`config.mk`:
```
export PLATFORM = ihp-sg13g2
export DESIGN_NAME = prog_loader
export DESIGN_NICKNAME = d
export VERILOG_FILES = /design/src/rtl/prog_loader_pkg.sv /design/src/rtl/byte_packer.sv /design/src/rtl/prog_loader.sv
export SDC_FILE = /design/constraint.sdc
export NUM_CORES = 1
export LEC_CHECK = 0
export BUFFER_PORTS_ARGS = -buffer_cell sg13g2_buf_2
export CORE_UTILIZATION = 50
export DETAILED_ROUTE_END_ITERATION = 16
export GPL_TIMING_DRIVEN = 1
export PLACE_DENSITY = 0.84
export SLEW_MARGIN = 10
export SYNTH_ARGS = -nofsm -noshare
export SYNTH_HDL_FRONTEND = slang
export SYNTH_SLANG_ARGS = --single-unit
export TNS_END_PERCENT = 1
```
`constraint.sdc`:
```
create_clock -name clk -period 1.4 [get_ports clk]
set_input_delay 0.35 -clock clk [delete_from_list [all_inputs] [get_ports clk]]
set_output_delay 0.35 -clock clk [all_outputs]
set_load 0.05 [all_outputs]
```
`src/rtl/prog_loader_pkg.sv`:
```
// Shared types for the program loader.
// State encoding and counter widths.
package prog_loader_pkg;

  localparam int BCNT_W = 2;
  localparam int WIDX_W = 16;

  typedef enum logic [2:0] {
    ST_IDLE,
    ST_RECV,
    ST_WRITE,
    ST_CHECK,
    ST_RUN,
    ST_ERROR
  } state_e;

endpackage

```
`src/rtl/byte_packer.sv`:
```
// Big-endian byte-to-word packer.
// full flags the shift that completes a word.
module byte_packer
  import prog_loader_pkg::*;
(
  input  logic        clk,
  input  logic        clr_n,
  input  logic        clr,
  input  logic        shift,
  input  logic [7:0]  din,
  output logic [31:0] word,
  output logic        full
);

  logic [BCNT_W-1:0] cnt_q, cnt_d;
  logic [23:0]       data_q, data_d;

  // The fourth byte is taken straight from din so the word is ready on its cycle.
  assign word = {data_q, din};
  assign full = shift && (cnt_q == '1);

  always_comb begin
    cnt_d  = cnt_q;
    data_d = data_q;
    if (clr) begin
      cnt_d  = '0;
      data_d = '0;
    end else if (shift) begin
      cnt_d  = cnt_q + 1'b1;
      data_d = {data_q[15:0], din};
    end
  end

  always_ff @(posedge clk or negedge clr_n) begin
    if (!clr_n) begin
      cnt_q  <= '0;
      data_q <= '0;
    end else begin
      cnt_q  <= cnt_d;
      data_q <= data_d;
    end
  end

endmodule

```
`src/rtl/prog_loader.sv`:
```
// Streams a program into instruction memory, verifies
// an XOR checksum, then releases the CPU pipeline.
module prog_loader
  import prog_loader_pkg::*;
#(
  parameter logic [31:0] BASE_ADDR = 32'h0000_0000,
  parameter int          MAX_WORDS = 256
) (
  input  logic        clk,
  input  logic        clr_n,
  input  logic        start,
  input  logic [15:0] len_words,
  input  logic        s_valid,
  input  logic [7:0]  s_data,
  output logic        s_ready,
  output logic        im_we,
  output logic [31:0] im_addr,
  output logic [31:0] im_wdata,
  output logic        cpu_clr_n,
  output logic        cpu_en,
  output logic        done,
  output logic        err
);

  state_e            state_q, state_d;
  logic [WIDX_W-1:0] idx_q, idx_d;
  logic [WIDX_W-1:0] last_q, last_d;
  logic [7:0]        csum_q, csum_d;
  logic [31:0]       addr_q, addr_d;
  logic [31:0]       wdata_q, wdata_d;
  logic              done_q, done_d;

  logic        accept;
  logic        len_ok;
  logic        pk_clr;
  logic        pk_shift;
  logic [31:0] pk_word;
  logic        pk_full;

  assign s_ready   = (state_q == ST_RECV) || (state_q == ST_CHECK);
  assign accept    = s_valid && s_ready;
  assign im_we     = (state_q == ST_WRITE);
  assign im_addr   = addr_q;
  assign im_wdata  = wdata_q;
  assign cpu_en    = (state_q == ST_RUN);
  assign cpu_clr_n = (state_q == ST_RUN);
  assign err       = (state_q == ST_ERROR);
  assign done      = done_q;

  assign len_ok = (len_words != '0) &&
                  ({16'h0, len_words} <= 32'(MAX_WORDS));
  assign pk_shift = (state_q == ST_RECV) && accept;

  byte_packer u_packer (
    .clk   (clk),
    .clr_n (clr_n),
    .clr   (pk_clr),
    .shift (pk_shift),
    .din   (s_data),
    .word  (pk_word),
    .full  (pk_full)
  );

  always_comb begin
    state_d = state_q;
    idx_d   = idx_q;
    last_d  = last_q;
    csum_d  = csum_q;
    addr_d  = addr_q;
    wdata_d = wdata_q;
    done_d  = 1'b0;
    pk_clr  = 1'b0;
    case (state_q)
      ST_IDLE, ST_RUN, ST_ERROR: begin
        if (start) begin
          pk_clr = 1'b1;
          if (len_ok) begin
            state_d = ST_RECV;
            idx_d   = '0;
            csum_d  = 8'h00;
            last_d  = len_words - 16'd1;
          end else begin
            state_d = ST_ERROR;
          end
        end
      end
      ST_RECV: begin
        if (accept) begin
          csum_d = csum_q ^ s_data;
          if (pk_full) begin
            state_d = ST_WRITE;
            addr_d  = BASE_ADDR + 32'({idx_q, 2'b00});
            wdata_d = pk_word;
          end
        end
      end
      ST_WRITE: begin
        if (idx_q == last_q) begin
          state_d = ST_CHECK;
        end else begin
          state_d = ST_RECV;
          idx_d   = idx_q + 1'b1;
        end
      end
      ST_CHECK: begin
        if (accept) begin
          if (s_data == csum_q) begin
            state_d = ST_RUN;
            done_d  = 1'b1;
          end else begin
            state_d = ST_ERROR;
          end
        end
      end
      default: state_d = ST_IDLE;
    endcase
  end

  always_ff @(posedge clk or negedge clr_n) begin
    if (!clr_n) begin
      state_q <= ST_IDLE;
      idx_q   <= '0;
      last_q  <= '0;
      csum_q  <= '0;
      addr_q  <= '0;
      wdata_q <= '0;
      done_q  <= 1'b0;
    end else begin
      state_q <= state_d;
      idx_q   <= idx_d;
      last_q  <= last_d;
      csum_q  <= csum_d;
      addr_q  <= addr_d;
      wdata_q <= wdata_d;
      done_q  <= done_d;
    end
  end

endmodule

```
After elaboration in Yosys (flattened, before gate mapping):

Cells that the tools add are included.

* register bits: 118
* latch bits: 0
* RAM bits: 0
* memory bits (read-only): 0
* memories: 0

* add/subtract/negate cells: 3
* multipliers: 0
* divide/modulo/power cells: 0
* magnitude comparators: 1
* eq/ne operators: 14
* shift operators: 0
* mux-type cells: 25
* bitwise operators: 1
* reductions and logical operators: 16

Operators by type and width (count)
* two-way mux 16 bit: 3
* two-way mux 24 bit: 2
* case mux 16 bit (2 select lines): 1
* two-way mux 8 bit: 3
* adder 16 x 1 -> 16 bit, second input constant: 1
* == test 16 bit: 1
* <= comparator 16 x 9 -> 1 bit, second input constant: 1
* case mux 8 bit (2 select lines): 1
* nonzero test 16 bit: 1
* subtractor 16 x 1 -> 16 bit, second input constant: 1
* two-way mux 3 bit: 5
* != test 2 bit, second input constant: 6
* case mux 3 bit (4 select lines): 1
* AND reduction 4 bit: 3
* == test 8 bit: 1
* XOR 8 bit: 1
* == test 3 x 2 -> 1 bit, second input constant: 2
* == test 3 bit, second input constant: 2
* two-way mux 1 bit: 6
* two-way mux 2 bit: 3
* AND reduction 3 bit: 2
* nonzero test 2 bit: 3
* logical AND 1 bit: 4
* == test 3 x 1 -> 1 bit, second input constant: 1
* other kinds (5): 5

Depth between registers and ports, before layout:

Gate-level depths: netlist of run 1.

* depth in word-level cells: 8
* mapped depth: 11
* depth with buffers taken out: 7

Cells and area by module:

Synthesis of run 1 repeated with hierarchy kept, for this count alone.

* cell total of the unflattened synthesis: 535
* area, all modules: 10452.3 µm²

Modules (own cells, without submodules)
* prog_loader: times used 1, cells an instance 413, area each 8028.3 µm²
* byte_packer: times used 1, cells an instance 122, area each 2424.0 µm²

Worst setup path after synthesis of run 1:

OpenSTA, ideal clock, no wires.

* path kind: reg-to-output
* start point: reg state_q[0]
* end point: out cpu_en
* arrival: 1.097 ns
* path slack: -0.047 ns
* stages on the path, launching flop included: 4
* path through: dfrbpq_1 > buf_8 > nor3_1 > buf_1

* word-level cells in the longest chain between the ends: 1

RTL lines
* from (decl): RTL line prog_loader.sv:25 `state_e state_q, state_d;`
* from (signal assigned): RTL line prog_loader.sv:129 `state_q <= state_d;`
* == test 3 bit
* to (decl): RTL line prog_loader.sv:20 `output logic cpu_en,`

Every way passes these cells.

Worst setup path in the final report of run 1:

* start point: reg idx_q[0]
* end point: reg idx_q[13]

* word-level cells in the longest chain between the ends: 3
* elaborated cells on any way between the ends: 6

RTL lines
* from (decl): RTL line prog_loader.sv:26 `logic [WIDX_W-1:0] idx_q, idx_d;`
* from (signal assigned): RTL line prog_loader.sv:130 `idx_q <= idx_d;`
* adder 16 x 1 -> 16 bit / == test 16 bit (equally long branches): RTL line prog_loader.sv:102, prog_loader.sv:98
* two-way mux 16 bit / != test 2 bit (equally long branches)
* case mux 16 bit (2 select lines) / AND reduction 4 bit (equally long branches)

Several ways; a longest one is shown, not always the timed one. The select of a mux whose other input is x is not followed.
A chain may end at the register's enable or synchronous reset.

==> results.txt, run 1 <==
The largest total area in the synthesized netlist belongs to sg13g2_dfrbpq_1. The die is 176.3 um tall. The area enclosed by the die boundary came out at 31070 um^2. The max-fanout violation count is 1.

Of the synthesized area, sequential elements account for 57.94%. Summing all multi-input logic gate instances after layout gives 3324 um^2. The number of antenna violations at the first check in global routing came out at 0. For this design, the CTS-stage hold fixing added 0 buffers. The starting density of the core is 50.73%. The detailed-route DRC error count is 0. The final-stage net count came out at 731. By area the synthesized netlist is led by sg13g2_dfrbpq_1 (58%), sg13g2_mux2_1 (6.4%), sg13g2_o21ai_1 (4.8%). The count of endpoints failing setup in the final report came out at 0. The maximum number of pins on one net before global-route repair is 17.

Counting flops and latches in the post-synthesis netlist gives 118. The vias per cell came out at 6.135. The synthesized area per cell is 19.04 um^2. Setup repair after global routing could not meet its margin everywhere. The count of antenna diodes in the layout is 0. The number of buffers added on ports came out at 81. The worst setup path is launched from a flip-flop.

The area growth from synthesis to layout is 25.27%. By startpoint and endpoint, the worst setup path is classified as flip-flop to flip-flop. The max-slew headroom at the worst pin is 90.51%. The core area came out at 19670 um^2. The tree is rooted in a sg13g2_buf_8. The final weighted congestion of routability-driven global placement is 0.5538. The critical path data required time came out at 1630 ps. The largest stage delay on the critical path is 280 ps.

The sum of net half-perimeters after detailed placement is 14380 um. The die width came out at 176.3 um. The H-tree was split into 5 levels.

The maximum ir drop on the vdd rail is 14.62 mV. The number of fill cells came out at 884. The area used by sequential logic in the layout came out at 5784 um^2. The detailed-route wire length is 20060 um.

The design received a total of 0 well taps at floorplan. The total global routing overflow is 0. For this block, the via count after detailed routing is 4362. The analysis attributes to cell leakage a power of 559.4 nW. Subtracting the final worst setup slack from the clock period gives 1393 ps. The hold violation total from the final report came out at 0.

The final reports fail on fanout limit. OpenSTA, run right after detailed placement, puts the worst setup slack at -131.3 ps. The endpoint class of the critical path is a flip-flop. The run finished, with violations left. The worst path meets setup with 7.209 ps of slack. In the synthesized netlist the dominant register cell turns out to be sg13g2_dfrbpq_1. The detailed router's first-iteration violation count is 367. By count the netlist is led by sg13g2_dfrbpq_1 (118), sg13g2_o21ai_1 (53), sg13g2_nand2_1 (50). The number of ports placed on the die boundary came out at 98.

The number of clock sinks is 118. The ratio of total power to cell area came out at 1176 nW/um^2. The number of max-cap violations came out at 0.

The total routing resource utilization after global routing is 8.770%. Derived from the worst setup path, the maximum achievable clock frequency is 718.0 MHz. The share of the cycle needed by the critical path after routing came out at 99.49%.

The critical path arrival is 1630 ps. The worst hold margin came out at 207.4 ps. The via count of the first global-routing pass came out at 4405. The netlist area before placement came out at 9979 um^2. The number of unique standard cell types used by synthesis came out at 37. The number of max-slew violations in the final report came out at 0. Counting every instance in the synthesized netlist gives 524. For this run, the number of Yosys warnings is 1. The path class of the lowest-slack min-delay path is input pin to flip-flop.

After clock tree synthesis, the clock-pin slew on the worst setup and hold paths is 20 ps. The first-pass GRT wire length came out at 30990 um. For the pin with the worst max-slew slack, the measured transition is 238.0 ps. The largest individual stage delay along the critical path comes from the cell sg13g2_dfrbpq_1. The TritonCTS clock tree is done.

The detailed-routing iteration count for the pre-antenna-repair pass is 4. Along the worst path, the maximum fanout reaches 7. Walking the worst path, the cells encountered are nand4_1, buf_4, nor4_2, nand2_1, nor3_1, a22oi_1, o21ai_1. The number of buffers between clock root and the deepest sink came out at 3. The worst clock skew came out at 16.00 ps. Cells with a size suffix above 1 make up 23.77% of the layout. The number of cell rows came out at 37. sg13g2_dfrbpq_1 is the most common cell in the netlist. The clock latency on the worst-skew pair is 370 ps. The area share of the largest cell type after synthesis is 57.94%. After detailed routing, the average wire length per cell comes to 28.22 um. The count of antenna-violating nets left after detailed routing is 0.

The total CTS buffers is 49.
-- flip-flops by register name, summed over array words and instances (netlist names) --
| name | count |
|---|---|
| last_q | 16 |
| u_packer.cnt_q | 2 |
| idx_q | 16 |
| im_addr | 16 |
| state_q | 3 |
| done | 1 |
| u_packer.data_q | 24 |
| csum_q | 8 |
| im_wdata | 32 |
-- logic make-up (layout without fill, tap and decap cells) --
family	count (synthesis)	in the layout	synth area share (%)
DFF	118	118	57.94
AOI/OAI and AO/OA	104	104	10.22
muxes	35	35	6.365
and+or+nand+nor	137	137	12.13
xor gates and xnor gates	31	31	4.510
buffers and inverters	98	270	8.765
other	1	16	0.07274
-- repair_timing --
item,in CTS,in global routing
pin swaps,0,3
endpoints found under the hold margin,0,0
endpoints found under the setup margin,3,51
gates resized for setup,5,9
setup buffers,2,1
-- report_power, final --
group	switching, mW	internal [mW]	total (mW)
Clock	1.35	3.40	4.75
Sequential	0.575	6.17	6.74
Combinational	2.11	1.10	3.21
Total	4.03	10.7	14.7
-- critical path: cells and delay by family, from the launching register on --
family	cells	cell delay, ps
compound gates	2	180
simple gates	4	670
buf+inv	1	120
flops	1	280
-- metal layers --
layer	vias to the layer above	track usage, %	wire length [um]
Metal1	2220	-	-
Metal2	1980	24.21	11080
Metal3	162	12.09	8007
Metal4	0	0.2041	979
Metal5	-	0	0
-- path summary, 6_finish.rpt --
check | from | endpoint | depth (start not counted) | slack [ps]
worst min-delay path | s_data[6] | csum_q[6]$_DFFE_PN0P_ | 3 | 210
worst max register to register | idx_q[0]$_DFFE_PN0P_ | idx_q[13]$_DFFE_PN0P_ | 7 | 7
min in group asynchronous | clr_n | im_addr[14]$_DFFE_PN0P_ | 2 | 330
worst max-delay path | idx_q[0]$_DFFE_PN0P_ | idx_q[13]$_DFFE_PN0P_ | 7 | 7
max in group asynchronous | clr_n | im_wdata[3]$_DFFE_PN0P_ | 3 | 650
worst min register to register | im_addr[15]$_DFFE_PN0P_ | im_addr[15]$_DFFE_PN0P_ | 2 | 280
-- layout make-up --
class,instances,share of cell area [%]
sequential,118,46.27
multi-input combinational,307,26.59
clock buffer,49,12.03
timing repair buffer,164,11.60
inverter,47,2.148
tie,16,0.9289
clock inverter,10,0.4354
-- stage by stage --
step | util, % | power, mW | std cells | TNS, ps | area (um^2)
3_3_place_gp | 55.25 | 9.716 | 649 | -1230 | 10870
2_1_floorplan | - | 8.977 | 539 | -184.9 | 10100
4_1_cts | 63.35 | 14.71 | 710 | 0 | 12460
3_5_place_dp | 55.25 | 9.903 | 649 | -2251 | 10870
5_1_grt | 63.55 | 15.29 | 711 | -316.9 | 12500
6_report | 63.55 | 14.70 | 711 | 0 | 12500
-- layout by cell type (no fill, tap or decap) --
cell type        count
sg13g2_dfrbpq_1    116
sg13g2_buf_2        97
sg13g2_buf_1        58
sg13g2_inv_1        54
sg13g2_o21ai_1      53
sg13g2_nand2_1      50
sg13g2_a22oi_1      40
sg13g2_mux2_1       35
sg13g2_buf_8        35
sg13g2_nor2_1       25
sg13g2_xor2_1       16
sg13g2_tielo        16
sg13g2_buf_16       16
sg13g2_xnor2_1      15
sg13g2_and2_1       11
sg13g2_nand3_1      10
sg13g2_a21oi_1      10
sg13g2_nand4_1       8
sg13g2_nor3_1        8
sg13g2_buf_4         7
sg13g2_nor4_1        4
sg13g2_nor3_2        3
sg13g2_nand2b_1      2
sg13g2_inv_4         2
sg13g2_and3_1        2
sg13g2_nor4_2        2
sg13g2_or2_1         2
sg13g2_or4_1         2
sg13g2_dfrbpq_2      2
sg13g2_inv_2         1
sg13g2_nand3b_1      1
sg13g2_and3_2        1
sg13g2_nor2_2        1
sg13g2_a221oi_1      1
sg13g2_or3_1         1
sg13g2_and4_1        1
sg13g2_nor2b_2       1
sg13g2_nand2_2       1
sg13g2_nor2b_1       1
Note: power is estimated with default switching activity, not from simulation.
==> run 2: changes to the inputs <==
==> constraint.sdc (replaced) <==
create_clock -name clk -period 1.4 [get_ports clk]
set_input_delay 0.14 -clock clk [delete_from_list [all_inputs] [get_ports clk]]
set_output_delay 0.14 -clock clk [all_outputs]
set_load 0.05 [all_outputs]
==> results.txt, run 2 (synthesis results as in run 1) <==
Leaving out fill and tap cells, the most frequent cell in the layout is sg13g2_dfrbpq_1. The post-placement cell area is 10720 um^2 (-1.4%). The number of max-slew violations in the final report came out at 0 (unchanged). The worst setup path is launched from a flip-flop. The average routed wire per standard cell is 28.56 um (+1.2%). The final weighted congestion of routability-driven global placement came to 0.5457 (-1.5%). The maximum number of pins on one net before global-route repair came out at 17 (unchanged). The wire length on Metal2 is 10960 um (-1.0%). The detailed-routing iteration count for the pre-antenna-repair pass is 5 (+1). The final reports fail on fanout limit. The minimum setup slack in the final design came out at 67.98 ps (+60.77 ps).

The number of vias after detailed routing is 4448 (+2.0%). The final-stage net count is 727 (-0.55%). The switching power summed over all nets is 4.033 mW (about the same). The critical path data required time is 1640 ps (about the same).

The total number of H-tree levels is 5 (unchanged). The worst clock skew is 8.218 ps (-7.784 ps). The TritonCTS clock tree is done. The total global routing overflow is 0 (unchanged). The number of cells after detailed placement is 637 (-1.8%).

The register share of total power is 45.9% (about the same). The sum of net half-perimeters after detailed placement is 14560 um (+1.2%). The switching power share of the total came out at 27.51% (+0.083 points). The critical path arrival came to 1570 ps (-60 ps). The maximum ir drop on the vdd rail came to 21.48 mV (+47%). The vias per cell is 6.291 (+2.5%). The number of flip-flops under the largest register name came out at 32 (unchanged). The final core utilization came out at 63.28% (-0.28 points). The hold violation total from the final report is 0 (unchanged). The starting density of the core came to 50.73% (unchanged). The number of cells in the finished layout apart from fillers is 707 (-0.56%). The number of buffers added on ports is 81 (unchanged). Relative to the synthesized area, the layout overhead comes to 24.73%. The wire length on Metal4 is 966 um (-1.3%).

The worst setup path is captured at a flip-flop. The post-placement setup slack is -4.004 ps (+127.3 ps). The flow ran to the end, but the final reports show violations. The clock latency on the worst-skew pair is 360 ps (about the same).

The ratio of total power to cell area came to 1178 nW/um^2 (+0.18%). The count of endpoints failing setup in the final report came out at 0 (unchanged). The inserted tap cell count is 0 (unchanged). The worst register-to-register path begins at state_q[2]$_DFFE_PN0P_. The count of antenna diodes in the layout is 0 (unchanged). By startpoint and endpoint, the worst setup path is classified as flip-flop to flip-flop. The die width is 176.3 um (unchanged). The total routing resource utilization after global routing was 8.904% (+0.13 points). The clock share of power is 32.4% (about the same). The clock period minus worst slack came out at 1332 ps (-60.77 ps).

The number of antenna violations at the first check in global routing is 0 (unchanged). The root buffer cell is sg13g2_buf_8. The max-fanout violation count is 1 (unchanged). The launching instance or port of the critical path is state_q[2]$_DFFE_PN0P_. The number of buffers between clock root and the deepest sink is 3 (unchanged). The share of the cycle needed by the critical path after routing was 95.14% (-4.3 points). The number of clock sinks came out at 118 (unchanged). The timing-limited maximum frequency is 750.7 MHz (+4.6%).

The fraction of final layout cells sized beyond drive strength 1 came out at 21.78% (-2.0 points). The length in cells of the worst reg-to-reg path came out at 7 (unchanged). The height of the die is 176.3 um (unchanged).

The count of antenna-violating nets left after detailed routing was 0 (unchanged). The core area was 19670 um^2 (unchanged). The capture point of the critical path is im_wdata[3]$_DFFE_PN0P_.

Setup repair after global routing could not meet its margin everywhere. The number of cell rows was 37 (unchanged). The number of fill cells came to 867 (-1.9%).

The register clock-pin slew on the reported worst setup and hold paths is 20 ps (about the same). The transition time of the tightest slew-check pin came to 246.3 ps (+8.242 ps). The share of power burned in combinational logic was 21.7% (-0.2 points).

The register-to-register setup slack came out at 70 ps (+60 ps). The standby leakage power came out at 567.9 nW (+1.5%). The first-pass GRT wire length came out at 31570 um (+1.9%). The worst hold margin is 18.46 ps (-188.9 ps).

The number of max-cap violations is 0 (unchanged). The final non-filler cell area came out at 12450 um^2 (-0.44%). The path class of the lowest-slack min-delay path is input pin to flip-flop. The largest fanout on the critical path came out at 8 (+1). The Metal3 wirelength from detailed routing is 8247 um (+3.0%). In the layout the commonest cells are sg13g2_dfrbpq_1 (118), sg13g2_buf_2 (92), sg13g2_buf_1 (59). The max-slew headroom at the worst pin came to 90.18% (-0.33 points).

The worst register-to-register path ends at im_wdata[3]$_DFFE_PN0P_. The via count of the first global-routing pass came out at 4479 (+1.7%). The hold path startpoint is s_data[5]. The area enclosed by the die boundary came out at 31070 um^2 (unchanged). The internal cell power is 10.63 mW (-0.37%). The total CTS buffers came out at 49 (unchanged).

The number of ports placed on the die boundary is 98 (unchanged). The detailed-route DRC error count came out at 0 (unchanged). The detailed router's first-iteration violation count was 286 (-22%). The detailed-route wire length is 20190 um (+0.62%).
-- run 2: repair_timing --
action / in CTS / in global routing
cloned: 0 / 0
setup buffers: 0 / 4
hold buffers: 6 / 1
pin swaps: 0 / 4
hold endpoints to repair: 7 / 1
gates resized for setup: 3 / 7
endpoints found under the setup margin: 1 / 23
-- run 2: cell type report --
class / instances / area (um^2) / area share [%]
clock inverter: 10 / 54.43 / 0.4373
multi-input combinational: 307 / 3317 / 26.65
tie: 16 / 116.1 / 0.9329
inverter: 47 / 268.5 / 2.157
sequential: 118 / 5781 / 46.44
timing repair buffer: 160 / 1406 / 11.30
clock buffer: 49 / 1504 / 12.08
-- run 2: through the flow --
stage | setup TNS (ps) | power [mW]
floorplan | 0 | 8.971
global placement | 0 | 9.676
detailed placement | -7.330 | 9.861
CTS | 0 | 14.66
global route | -53.77 | 15.25
finish | 0 | 14.66
-- run 2: how the worst min path moves through the flow --
stage	end	slack, ps	cells after the start
after floorplan	last_q[0]$_DFFE_PN0P_	220	1
after global placement	last_q[8]$_DFFE_PN0P_	270	1
after detailed placement	last_q[12]$_DFFE_PN0P_	270	1
after CTS	last_q[5]$_DFFE_PN0P_	4	3
after global routing	im_wdata[2]$_DFFE_PN0P_	4	2
final	csum_q[5]$_DFFE_PN0P_	20	3
-- run 2: power groups by stage --
stage / Combinational, mW / Clock [mW] / Sequential, mW
detailed placement: 3.11 / 0 / 6.75
global route: 3.46 / 4.96 / 6.83
floorplan: 1.75 / 0 / 7.22
global placement: 2.98 / 0 / 6.70
CTS: 3.17 / 4.76 / 6.74
finish: 3.18 / 4.75 / 6.74
-- run 2: worst max-delay path, stage by stage, from the launching register on --
cell	delay [ps]
sg13g2_dfrbpq_1	210
sg13g2_nand2b_1	150
sg13g2_inv_4	60
sg13g2_and3_2	180
sg13g2_nand3_1	120
sg13g2_buf_4	130
sg13g2_buf_1	180
sg13g2_mux2_1	180
-- run 2: metal layers --
metal	global-route usage [%]	share of wire [%]	vias to the layer above
Metal5	0	0.064	-
Metal4	0.4373	4.8	6
Metal3	12.45	41	163
Metal2	24.12	54	2073
Metal1	-	-	2206
==> run 3: changes to the inputs <==
--- a/config.mk
+++ b/config.mk
@@ -9,7 +9,8 @@
 export CORE_UTILIZATION = 50
 export DETAILED_ROUTE_END_ITERATION = 16
 export GPL_TIMING_DRIVEN = 1
-export PLACE_DENSITY = 0.84
+export PLACE_DENSITY = 0.81
+export RECOVER_POWER = 50
 export SLEW_MARGIN = 10
 export SYNTH_ARGS = -nofsm -noshare
 export SYNTH_HDL_FRONTEND = slang
==> constraint.sdc (replaced) <==
create_clock -name clk -period 1.6 [get_ports clk]
set_input_delay 0.16 -clock clk [delete_from_list [all_inputs] [get_ports clk]]
set_output_delay 0.16 -clock clk [all_outputs]
set_load 0.05 [all_outputs]
==> results.txt, run 3 (synthesis results as in run 1) <==
The wire length on Metal2 came out at 10020 um (-8.6%). Compared with the post-synthesis result, the final layout area differs by 22.44%. The detailed-route DRC error count came out at 0 (unchanged).

The total routing resource utilization after global routing came out at 8.439% (-0.46 points). The max-slew headroom at the worst pin came out at 88.84% (-1.3 points). The number of cells after detailed placement is 629 (-1.3%).

The detailed-routing iteration count for the pre-antenna-repair pass is 5 (unchanged). The critical path data required time came out at 1830 ps (+190 ps). The register clock-pin slew on the reported worst setup and hold paths came out at 20 ps (about the same). The maximum ir drop on the vdd rail is 25.67 mV (+20%). The clock period minus worst slack is 1501 ps. The area enclosed by the die boundary is 31070 um^2 (unchanged). The clock latency on the worst-skew pair came out at 360 ps (about the same). The endpoint class of the critical path is a flip-flop. The height of the die came to 176.3 um (unchanged).

The sum of net half-perimeters after detailed placement is 13600 um (-6.5%). The total number of H-tree levels is 5 (unchanged). The number of buffers added on ports is 81 (unchanged). The largest fanout on the critical path is 7 (-1). The number of cell rows came to 37 (unchanged). The starting density of the core was 50.73% (unchanged). Dividing the final minimum period by the clock period gives 93.83%.

The inserted tap cell count is 0 (unchanged). The Metal3 wirelength from detailed routing is 7992 um (-3.1%). The wire length on Metal4 was 672 um (-30%). TritonCTS built the clock tree. The worst hold margin came to 20.98 ps (+2.523 ps). The timing-limited maximum frequency is 666.1 MHz. The maximum number of pins on one net before global-route repair was 17 (unchanged). The ratio of total power to cell area came to 1034 nW/um^2 (-12%). The count of antenna diodes in the layout came out at 0 (unchanged).

The worst setup path is launched from an input pin. The via count of the first global-routing pass came out at 4421 (-1.3%). The count of antenna-violating nets left after detailed routing came out at 0 (unchanged). The die width came out at 176.3 um (unchanged). The final-stage net count came out at 711 (-2.2%). The register-to-register setup slack came out at 140 ps (+70 ps). The post-placement setup slack came to 96.04 ps (+100.0 ps). The worst setup path is of the input pin to flip-flop kind. The checks that failed: fanout limit. The first-pass GRT wire length is 30080 um (-4.7%). The core area was 19670 um^2 (unchanged).

The number of vias after detailed routing is 4330 (-2.7%). The final core utilization was 62.12% (-1.2 points). The number of cells in the finished layout apart from fillers is 691 (-2.3%). The hold violation total from the final report is 0 (unchanged). The number of ports placed on the die boundary came out at 98 (unchanged).

The count of endpoints failing setup in the final report is 0 (unchanged). The worst clock skew came out at 9.786 ps (+1.568 ps). The signal on the critical path passes through dlygate4sd3_1, buf_2, or4_1, o21ai_1, and4_1, o21ai_1, nor2b_2, buf_1, o21ai_1. The standby leakage power is 569.9 nW (+0.36%). The max-fanout violation count came out at 1 (unchanged).

The largest stage delay on the critical path came out at 360 ps (+150 ps). The path class of the lowest-slack min-delay path is input pin to flip-flop. The fraction of final layout cells sized beyond drive strength 1 is 16.93% (-4.9 points). The number of flip-flops under the largest register name is 32 (unchanged). The total CTS buffers is 49 (unchanged).

The number of max-slew violations in the final report was 0 (unchanged). The number of clock sinks came to 118 (unchanged). The number of antenna violations at the first check in global routing is 0 (unchanged). The detailed router's first-iteration violation count is 234 (-18%). The vias per cell is 6.266 (-0.40%). The root buffer cell is sg13g2_buf_8. The minimum setup slack in the final design is 98.71 ps (+30.73 ps). The number of max-cap violations came out at 0 (unchanged). The critical path arrival came out at 1730 ps (+160 ps).

The number of buffers between clock root and the deepest sink came out at 3 (unchanged). The average routed wire per standard cell came to 27.03 um (-5.3%). The detailed-route wire length came out at 18680 um (-7.5%). The run finished, with violations left. The transition time of the tightest slew-check pin is 279.8 ps (+33.53 ps). Counting stages on the worst path, the most repeated cell is sg13g2_o21ai_1.

The total global routing overflow came to 0 (unchanged). The slowest cell on the critical path is sg13g2_dlygate4sd3_1. The final weighted congestion of routability-driven global placement came out at 0.5596 (+2.5%). The library cells used most frequently in the layout, excluding fill and tap cells, are sg13g2_dfrbpq_1 (118), sg13g2_buf_1 (85), sg13g2_inv_1 (55), sg13g2_buf_2 (55), sg13g2_o21ai_1 (53). Leaving out fill and tap cells, the most frequent cell in the layout is sg13g2_dfrbpq_1.
run 3: cell count changes in the layout (fill, tap and decap cells not counted):
| cell | previous run | this run |
|---|---|---|
| sg13g2_dlygate4sd3_1 | 7 | 2 |
| sg13g2_buf_1 | 59 | 85 |
| sg13g2_inv_4 | 2 | 1 |
| sg13g2_nand2b_1 | 2 | 1 |
| sg13g2_inv_1 | 54 | 55 |
| sg13g2_buf_2 | 92 | 55 |
| sg13g2_nand2b_2 | 0 | 1 |
run 3: stage by stage:
stage          area [um^2]  power (mW)  setup TNS, ps
2_1_floorplan        10090       7.850              0
3_3_place_gp         10660       8.435              0
3_5_place_dp         10660       8.550              0
4_1_cts              12250       12.71              0
5_1_grt              12220       13.16         -1.703
6_report             12220       12.64              0
run 3: cell type report:
type / count / area [um^2]
fillers: 913 / 7452
flip-flops and latches: 118 / 5781
multi-input cells: 307 / 3322
clock buffers: 49 / 1504
repair buffers: 144 / 1178
inverters: 47 / 263.1
tie cells: 16 / 116.1
clock inverters: 10 / 54.43
run 3: what timing repair did:
action	in CTS	in global routing
setup buffers	0	1
hold buffers	2	0
setup endpoints to repair	0	32
resized for setup	0	4
hold endpoints to repair	2	0
run 3: report_power, final:
group	internal, mW	switching (mW)
Clock	2.97	1.13
Sequential	5.39	0.508
Combinational	0.855	1.77
run 3: critical path: cells and delay by family:
family / cells / cell delay, ps
AO/OA/AOI/OAI: 3 / 330
buffers and inverters: 3 / 660
AND/OR/NAND/NOR: 3 / 590
run 3: layer usage:
| metal | global-route usage [%] | part of all wire, % |
|---|---|---|
| Metal4 | 0.1895 | 3.6 |
| Metal5 | 0 | 0 |
| Metal2 | 22.14 | 54 |
| Metal3 | 12.53 | 43 |
run 3: path summary, 6_finish.rpt:
kind	startpoint	end	cells after the start
min in group asynchronous	clr_n	done$_DFF_PN0_	2
worst max register to register	state_q[0]$_DFFE_PN0P_	idx_q[1]$_DFFE_PN0P_	8
worst max-delay path	len_words[0]	idx_q[1]$_DFFE_PN0P_	9
worst min-delay path	s_data[3]	csum_q[3]$_DFFE_PN0P_	3
worst min register to register	last_q[9]$_DFFE_PN0P_	last_q[9]$_DFFE_PN0P_	1
max in group asynchronous	clr_n	im_addr[7]$_DFFE_PN0P_	4
